--- src/rtl/fiqsha_apb_adapter.sv ---
// APB slave front end for the FIQSHA hash core: posted-write FIFO toward the native
// register bus, reads held until the FIFO drains, plus overflow and burst hints.
module fiqsha_apb_adapter #(
    parameter int FIQSHA_BUS_DATA_WIDTH = 32,
    parameter int FIFO_DEPTH            = 4,
    parameter int MAX_WAIT              = 16
) (
    input  logic                             clk_i,
    input  logic                             rst_i,
    input  logic                             psel_i,
    input  logic                             penable_i,
    input  logic                             pwrite_i,
    input  logic [11:0]                      paddr_i,
    input  logic [FIQSHA_BUS_DATA_WIDTH-1:0] pwdata_i,
    output logic [FIQSHA_BUS_DATA_WIDTH-1:0] prdata_o,
    output logic                             pready_o,
    output logic                             pslverr_o,
    output logic                             wr_o,
    input  logic                             wr_ack_i,
    output logic [11:0]                      waddr_o,
    output logic [FIQSHA_BUS_DATA_WIDTH-1:0] wdata_o,
    output logic                             rd_o,
    output logic [11:0]                      raddr_o,
    input  logic [FIQSHA_BUS_DATA_WIDTH-1:0] rdata_i,
    input  logic                             read_valid_i,
    output logic                             rd_ack_o,
    output logic [1:0]                       burst_type_o,
    output logic                             overflow_o
);

    localparam int PW = (FIFO_DEPTH > 1) ? $clog2(FIFO_DEPTH) : 1;
    localparam int CW = $clog2(FIFO_DEPTH + 1);
    localparam int WW = (MAX_WAIT > 1) ? $clog2(MAX_WAIT) : 1;
    localparam logic [CW-1:0] C_DEPTH     = CW'(FIFO_DEPTH);
    localparam logic [CW-1:0] C_ONE       = CW'(1);
    localparam logic [WW-1:0] C_WAIT_LAST = WW'(MAX_WAIT - 1);
    localparam logic [11:0]   C_STRIDE    = 12'(FIQSHA_BUS_DATA_WIDTH / 8);

    logic [11:0]                      r_mem_addr [FIFO_DEPTH];
    logic [FIQSHA_BUS_DATA_WIDTH-1:0] r_mem_data [FIFO_DEPTH];
    logic [PW-1:0]                    r_wptr;
    logic [PW-1:0]                    r_rptr;
    logic [CW-1:0]                    r_count;
    logic [WW-1:0]                    r_wait;
    logic [11:0]                      r_last_addr;
    logic                             r_last_valid;

    logic                             w_empty;
    logic                             w_full;
    logic                             w_wr_acc;
    logic                             w_rd_acc;
    logic                             w_timeout;
    logic                             w_push;
    logic                             w_pop;
    logic                             w_rd_go;
    logic [11:0]                      w_head_addr;
    logic [FIQSHA_BUS_DATA_WIDTH-1:0] w_head_data;

    // Access decode and all bus-facing outputs; every term is gated by reset.
    always_comb begin
        w_empty     = (r_count == '0);
        w_full      = (r_count == C_DEPTH);
        w_wr_acc    = psel_i & penable_i & pwrite_i & ~rst_i;
        w_rd_acc    = psel_i & penable_i & ~pwrite_i & ~rst_i;
        w_timeout   = w_wr_acc & w_full & (r_wait == C_WAIT_LAST);
        w_push      = w_wr_acc & ~w_full;
        w_pop       = ~w_empty & wr_ack_i & ~rst_i;
        w_rd_go     = w_rd_acc & w_empty;
        w_head_addr = r_mem_addr[r_rptr];
        w_head_data = r_mem_data[r_rptr];

        pready_o     = w_push | w_timeout | w_rd_go;
        pslverr_o    = w_timeout | (w_rd_go & ~read_valid_i);
        overflow_o   = w_timeout;
        rd_o         = w_rd_go;
        rd_ack_o     = w_rd_go;
        raddr_o      = rst_i ? 12'h000 : paddr_i;
        prdata_o     = (w_rd_go & read_valid_i) ? rdata_i : '0;
        wr_o         = ~w_empty & ~rst_i;
        waddr_o      = 12'h000;
        wdata_o      = '0;
        burst_type_o = 2'b00;

        if (wr_o) begin
            waddr_o = w_head_addr;
            wdata_o = w_head_data;
            // Burst hint compares the head against the address most recently handed off.
            if (r_last_valid && (w_head_addr == r_last_addr)) begin
                burst_type_o = 2'b10;
            end else if (r_last_valid && (w_head_addr == r_last_addr + C_STRIDE)) begin
                burst_type_o = 2'b01;
            end else begin
                burst_type_o = 2'b00;
            end
        end else begin
            burst_type_o = 2'b00;
        end
    end

    // FIFO storage; contents need no reset because count gates their visibility.
    always_ff @(posedge clk_i) begin
        if (w_push) begin
            r_mem_addr[r_wptr] <= paddr_i;
            r_mem_data[r_wptr] <= pwdata_i;
        end
    end

    // Pointers, occupancy, stall counter and last-popped address tracking.
    always_ff @(posedge clk_i or posedge rst_i) begin
        if (rst_i) begin
            r_wptr       <= '0;
            r_rptr       <= '0;
            r_count      <= '0;
            r_wait       <= '0;
            r_last_addr  <= 12'h000;
            r_last_valid <= 1'b0;
        end else begin
            if (w_push) begin
                r_wptr <= r_wptr + PW'(1);
            end
            if (w_pop) begin
                r_rptr <= r_rptr + PW'(1);
            end
            case ({w_push, w_pop})
                2'b10:   r_count <= r_count + C_ONE;
                2'b01:   r_count <= r_count - C_ONE;
                default: r_count <= r_count;
            endcase
            // Stall counter only advances while a write waits on a full FIFO.
            r_wait <= (w_wr_acc & w_full & ~w_timeout) ? r_wait + WW'(1) : '0;
            if (w_pop) begin
                r_last_addr  <= w_head_addr;
                r_last_valid <= ~((r_count == C_ONE) & ~w_push);
            end else if (w_empty && !w_push) begin
                r_last_valid <= 1'b0;
            end
        end
    end

endmodule
--- config.mk ---
export PLATFORM = asap7
export DESIGN_NAME = fiqsha_apb_adapter
export DESIGN_NICKNAME = d
export VERILOG_FILES = /design/src/rtl/fiqsha_apb_adapter.sv
export SDC_FILE = /design/constraint.sdc
export NUM_CORES = 1
export LEC_CHECK = 0
export BUFFER_PORTS_ARGS = -buffer_cell BUFx4_ASAP7_75t_R
export CAP_MARGIN = 10
export CORE_ASPECT_RATIO = 1.5
export CORE_MARGIN = 1
export CORE_UTILIZATION = 62
export CORNER = TC
export DETAILED_ROUTE_END_ITERATION = 8
export GPL_ROUTABILITY_DRIVEN = 0
export PLACE_DENSITY = 0.85
export SKIP_LAST_GASP = 1
export SLEW_MARGIN = 40
export SYNTH_ARGS = -nofsm -noshare
export SYNTH_HDL_FRONTEND = slang
export SYNTH_SLANG_ARGS = --single-unit
--- constraint.sdc ---
# times in ps, capacitances in fF
create_clock -name clk_i -period 696 [get_ports clk_i]
set_input_delay 69.6 -clock clk_i [delete_from_list [all_inputs] [get_ports clk_i]]
set_output_delay 69.6 -clock clk_i [all_outputs]
set_load 10 [all_outputs]
==> metrics.txt, run 1 <==
Worst Setup Start Kind flip-flop; CTS tree done; area of the multi-input gates 70.47 um^2; Post-CTS Resized 0; Port Buf Inserts 178; ys flop type DFFHQNx1; Critical Path Stages 10; first-pass GRT wire length 4.229 mm; Clock Tree Buf Depth 2; Seq/Total Area, Yosys 42.39%; cts hold-fix bufs 0; Critical Path Fanout Max 81; Total Nets Final 1,376; status complete, no violations; global route overflow 0; cell repeated most along the worst path BUFx24; Critical path origin r_rptr[0]; worst skew pair latency 86 ps; flop2flop setup slack 287 ps; slowest stage delay, CP 82 ps; asr flop ratio synth 12.00%; critical path class flip-flop to output port; Synth Area per Inst 0.1257 um^2; Post-DRT Antenna Nets 0; total global-route track usage 10.73%; Die Y 20.57 um; Reg2Reg Launch Point r_rptr[0]; # setup viols final 0; max_slew headroom 53.59%; largest net degree at the start of global routing 174; Clk pwr share 13.4%; slowest library cell on the worst path DFFASRHQNx1; vias after detailed routing 9,864; # IOs 179; clk sinks 200; Num CTS Buffers 17; antenna cells 0; Seq pwr share 37.0%; fill count 1,157; DR WL/cell 1.813 um; RSZ-0062 raised after global routing false; clock slew at reported path FFs 19 ps; hpwl dp 1.784 mm; Hold Vio Cnt, Final 0; sw power 0.0007877 W; DRT Wirelength 2.614 mm; Net Sw Frac 36.91%; Mapped Cells 1,134; Pint 0.001346 W; Max-cap violations 0; starting density of the core 63.05%; CP Capture Point burst_type_o[0]; Hold Crit Class input port to flip-flop; Tcrit/Tclk final 97.05%; area delta synth->final 19.15%; most common cell after layout, fill and taps aside AO21x1; maximum VDD drop 0.004285 V; Comb power frac 49.6%; Sequential Area 60.42 um^2; Core Area 226.0 um^2; Die X 14.38 um; most frequent cells in the layout 200 x AO21x1, 189 x NOR2x1, 179 x BUFx4, 176 x DFFHQNx1, 106 x INVx1; Setup Skew 5.200 ps; final hold slack 10.85 ps; Pre-antenna DRT Iters 4; via/cell ratio 6.840; CTS H-tree depth 4; critical path's top delay family buffers and inverters; # DRC 0; clock root cell BUFx4; crit path cell chain BUFx10 > BUFx24 > BUFx24 > OA211x2 > AO21x2 > XOR2x2 > OR4x1 > AOI22x1 > AND4x2 > BUFx4; DRT iter0 DRCs 240; warnings from Yosys 1; count of pins over their slew limit 0; CP endpoint kind output port; Buf/Inv on CP 4; total die area 295.8 um^2; PD cells 12,570 nW/um^2; WP data required 626 ps; Unique masters post-synth 36; f_max 1.480 GHz; min cycle time layout 675.5 ps; Setup TNS 0 ps; worst r2r path cells 7; Site Rows 68; P_leak 147.9 nW; final core utilization 75.13%; synthesized flop and latch total 200; share of layout cells above drive strength 1 32.54%; Netlist Area Pre-Place 142.5 um^2; number of global-route vias before repair 9,189; reg2reg end r_last_addr[10]; worst slew pin tran 148.5 ps; Arr. time, crit path 606 ps; post-CTS setup buffer count 0
==> cell type report <==
type                       instances  share of cell area [%]
clock buffer                      24                   2.996
clock inverter                     8                  0.7126
inverter                         108                   2.807
multi-input combinational        741                   41.49
sequential                       200                   35.58
tap                              136                   2.335
tie                               24                  0.6181
timing repair buffer             201                   13.46
==> cell usage after synthesis (3+ instances only) <==
library cell,instances,share of area (%)
OA21x2,51,3.7
BUFx3,22,1.4
AND4x1,6,0.43
NAND2x1,91,5.6
DFFASRHQNx1,24,6.4
OAI21x1,4,0.33
NOR3x1,4,0.45
OA211x2,79,6.5
AO21x1,200,12
INVx1,106,3.3
XOR2x2,8,0.90
OR4x1,3,0.21
AND2x2,29,1.8
XNOR2x2,12,1.4
DFFHQNx1,176,36
AND3x1,41,2.5
BUFx4f,3,0.25
NOR2x1,189,12
BUFx2,57,2.9
OR3x1,4,0.25
OR2x2,6,0.37
==> cells by family (layout without fill, tap and decap cells) <==
group	after synthesis	count (layout)	share of synthesized area, %
other	1	24	0.03069
XOR/XNOR	22	22	2.496
AO/OA/AOI/OAI	340	340	23.22
flip-flops	200	200	42.39
AND/OR/NAND/NOR	379	379	23.72
buffers and inverters	192	341	8.142
==> sequential cells by signal (all words and copies together) (netlist names) <==
name and flops:
r_wait 4, r_mem_addr 48, r_wptr 2, r_mem_data 128
r_last_valid 1, r_rptr 2, r_last_addr 12, r_count 3
==> metrics by stage <==
| stage | area (um^2) | setup slack (ps) | std cells | total power [W] |
|---|---|---|---|---|
| floorplan | 143.5 | 294.7 | 1157 | 0.001707 |
| detailed placement | 162.7 | 205.2 | 1408 | 0.001844 |
| global placement | 159.8 | 202.2 | 1395 | 0.001826 |
| global route | 169.8 | 23.77 | 1442 | 0.002199 |
| finish | 169.8 | 20.51 | 1442 | 0.002134 |
| CTS | 169.0 | 112.7 | 1440 | 0.002124 |
==> worst register-to-register path: stages (launching register included) <==
cell	delay, ps
DFFASRHQNx1	82
BUFx10	43
BUFx24	36
BUFx24	88
NAND2x1	53
OA211x2	30
AO21x1	31
OA21x2	30
==> routing by layer <==
layer	wire length [um]	track usage, %	up-vias
M2	981	22.87	5203
M5	120	3.945	0
M1	-	-	4012
M6	0	0	0
M3	1325	22.75	512
M4	187	2.628	137
M7	0	0	-
==> power groups by stage <==
| stage | Combinational [W] | Clock [W] | Sequential, W |
|---|---|---|---|
| after floorplan | 0.000922 | 0 | 0.000785 |
| after global placement | 0.00103 | 0 | 0.000798 |
| after detailed placement | 0.00104 | 0 | 0.000801 |
| after CTS | 0.00105 | 0.000288 | 0.000789 |
| after global routing | 0.00110 | 0.000297 | 0.000799 |
| final | 0.00106 | 0.000286 | 0.000789 |
==> worst min-delay path by stage <==
stage,startpoint,slack (ps),cells past startpoint,end
detailed placement,r_last_valid,61,1,r_last_valid
global route,pwdata_i[21],6,2,r_mem_data[0][21]
global placement,r_last_valid,58,1,r_last_valid
floorplan,r_last_valid,56,1,r_last_valid
CTS,pwdata_i[10],10,2,r_mem_data[3][10]
finish,pwdata_i[21],11,2,r_mem_data[1][21]
Note: power is estimated with default switching activity, not from simulation.
==> run 2: changes to the inputs <==
--- a/config.mk
+++ b/config.mk
@@ -5,11 +5,13 @@
 export SDC_FILE = /design/constraint.sdc
 export NUM_CORES = 1
 export LEC_CHECK = 0
-export BUFFER_PORTS_ARGS = -buffer_cell BUFx4_ASAP7_75t_R
+export BUFFER_PORTS_ARGS = -buffer_cell BUFx2_ASAP7_75t_R
 export CAP_MARGIN = 10
+export CELL_PAD_IN_SITES_DETAIL_PLACEMENT = 1
+export CELL_PAD_IN_SITES_GLOBAL_PLACEMENT = 1
 export CORE_ASPECT_RATIO = 1.5
 export CORE_MARGIN = 1
-export CORE_UTILIZATION = 62
+export CORE_UTILIZATION = 48
 export CORNER = TC
 export DETAILED_ROUTE_END_ITERATION = 8
 export GPL_ROUTABILITY_DRIVEN = 0
==> run 2 against run 1 <==
Wire length increased by 10%. Clock power shrank 11%. Core utilization down 19 points. Sequential cell count unchanged. Largest power group unchanged. Die area rose by 26%. Worst hold slack got worse by 3.6 ps. Register-to-register slack gained 54 ps.
==> metrics.txt, run 2 (synthesized netlist as in run 1, its figures left out) <==
status complete, no violations; Total Nets Final 1,380; share of layout cells above drive strength 1 32.70%; Num CTS Buffers 17; CTS tree done; Max-cap violations 0; clk sinks 200; worst slack, placed 205.9 ps; most frequent cells in the layout 200 x AO21x1, 189 x NOR2x1, 180 x BUFx2, 176 x DFFHQNx1, 106 x INVx1; Finished Cell Area 164.6 um^2; DR WL/cell 1.965 um; first-pass GRT wire length 4.596 mm; most common cell after layout, fill and taps aside AO21x1; global route overflow 0; Top reg by flops r_mem_data; slowest library cell on the worst path DFFASRHQNx1; Tcrit/Tclk final 84.89%; Top Registers r_mem_data (128), r_mem_addr (48), r_last_addr (12); DRT iter0 DRCs 216; P_leak 137.5 nW; fill count 2,158; count of pins over their slew limit 0; clock slew at reported path FFs 18 ps; number of global-route vias before repair 9,624; critical path's top delay family buffers and inverters; post-CTS setup buffer count 0; Area after DPL 158.3 um^2; Sequential Area 60.42 um^2; Clock Tree Buf Depth 2; via/cell ratio 6.697; Port Buf Inserts 178; Reg2Reg Launch Point r_count[0]; Hold Path Cell Cnt 2; critical path class flip-flop to output port; clock root cell BUFx4; Hold Path Origin pwdata_i[10]; Post-CTS Resized 0; vias after detailed routing 9,797; reg2reg end r_mem_addr[0][9]; Core Area 291.9 um^2; PD cells 12,600 nW/um^2; Worst Setup Start Kind flip-flop; crit path cell chain BUFx3 > NAND2x1 > OA211x2 > AO21x2 > XOR2x2 > OR4x1 > AOI22x1 > AND4x2 > BUFx2; largest net degree at the start of global routing 82; area of the multi-input gates 70.47 um^2; Hold Crit Class input port to flip-flop; Die X 16.07 um; worst r2r path cells 8; Post-DRT Antenna Nets 0; CP endpoint kind output port; # DRC 0; max_slew headroom 50.19%; starting density of the core 48.83%; worst slew pin tran 159.4 ps; RSZ-0062 raised after global routing false; Setup TNS 0 ps; # IOs 179; Arr. time, crit path 521 ps; area delta synth->final 15.47%; maximum VDD drop 0.002972 V; total die area 371.3 um^2; flop2flop setup slack 340 ps; Buf/Inv on CP 2; cts hold-fix bufs 0; final worst slack 105.2 ps; hpwl dp 2.024 mm; Hold Vio Cnt, Final 0; DRT Wirelength 2.875 mm; slowest stage delay, CP 93 ps; Pre-antenna DRT Iters 3; antenna cells 0; total global-route track usage 9.429%; max reg flops 128; min cycle time layout 590.8 ps; f_max 1.693 GHz; WP data required 626 ps; Critical Path Fanout Max 41; Site Rows 77; CTS H-tree depth 4; Die Y 23.10 um; Setup Skew 5.878 ps; # setup viols final 0; Hold Path End r_mem_data[2][10]; worst skew pair latency 87 ps
-- run 2: cell count changes in the layout (fill, tap and decap cells not counted), moves of 2 or more --
| cell | before | now |
|---|---|---|
| BUFx24 | 4 | 0 |
| BUFx4f | 5 | 2 |
| BUFx6f | 3 | 5 |
| INVx5 | 3 | 0 |
| INVx3 | 3 | 7 |
| BUFx16f | 5 | 11 |
| BUFx4 | 179 | 2 |
| BUFx2 | 0 | 180 |
| BUFx3 | 6 | 9 |
| CKINVDCx5p33 | 2 | 0 |
-- run 2: how the worst max path moves through the flow --
| stage | slack (ps) | cells after the start | from | endpoint |
|---|---|---|---|---|
| finish | 105 | 9 | r_rptr[0] | burst_type_o[0] |
| global route | 86 | 9 | r_rptr[0] | burst_type_o[0] |
| CTS | 108 | 9 | r_rptr[0] | burst_type_o[0] |
| detailed placement | 206 | 9 | r_rptr[0] | burst_type_o[0] |
| global placement | 210 | 9 | r_rptr[0] | burst_type_o[0] |
| floorplan | 295 | 8 | r_rptr[0] | burst_type_o[1] |
-- run 2: routing by layer --
layer	vias to the layer above	wire length (um)	GRT usage (%)
M1	4019	-	-
M2	5297	1122	19.90
M3	372	1466	20.29
M4	109	182	2.572
M5	0	103	2.990
M6	0	0	0
M7	-	0	0
-- run 2: final cells by class --
cell class	count	area share, %
flip-flops and latches	200	36.71
well taps	154	2.729
repair buffers	205	11.17
clock inverters	6	0.2658
clock buffers	25	2.773
multi-input cells	741	42.82
inverters	108	2.897
tie cells	24	0.6378
-- run 2: through the flow --
step,hold slack (ps),cells,power [W],util [%]
after global routing,0.4142,1463,0.002144,56.38
after CTS,2.506,1459,0.002072,55.94
after floorplan,56.17,1157,0.001707,-
after detailed placement,58.50,1428,0.001822,54.23
after global placement,58.21,1415,0.001801,53.12
final,7.235,1463,0.002074,56.38
-- run 2: power by group --
part | switching, W | internal, W | total [W]
Sequential | 0.000143 | 0.000649 | 0.000792
Clock | 0.000119 | 0.000136 | 0.000254
Combinational | 0.000524 | 0.000504 | 0.00103
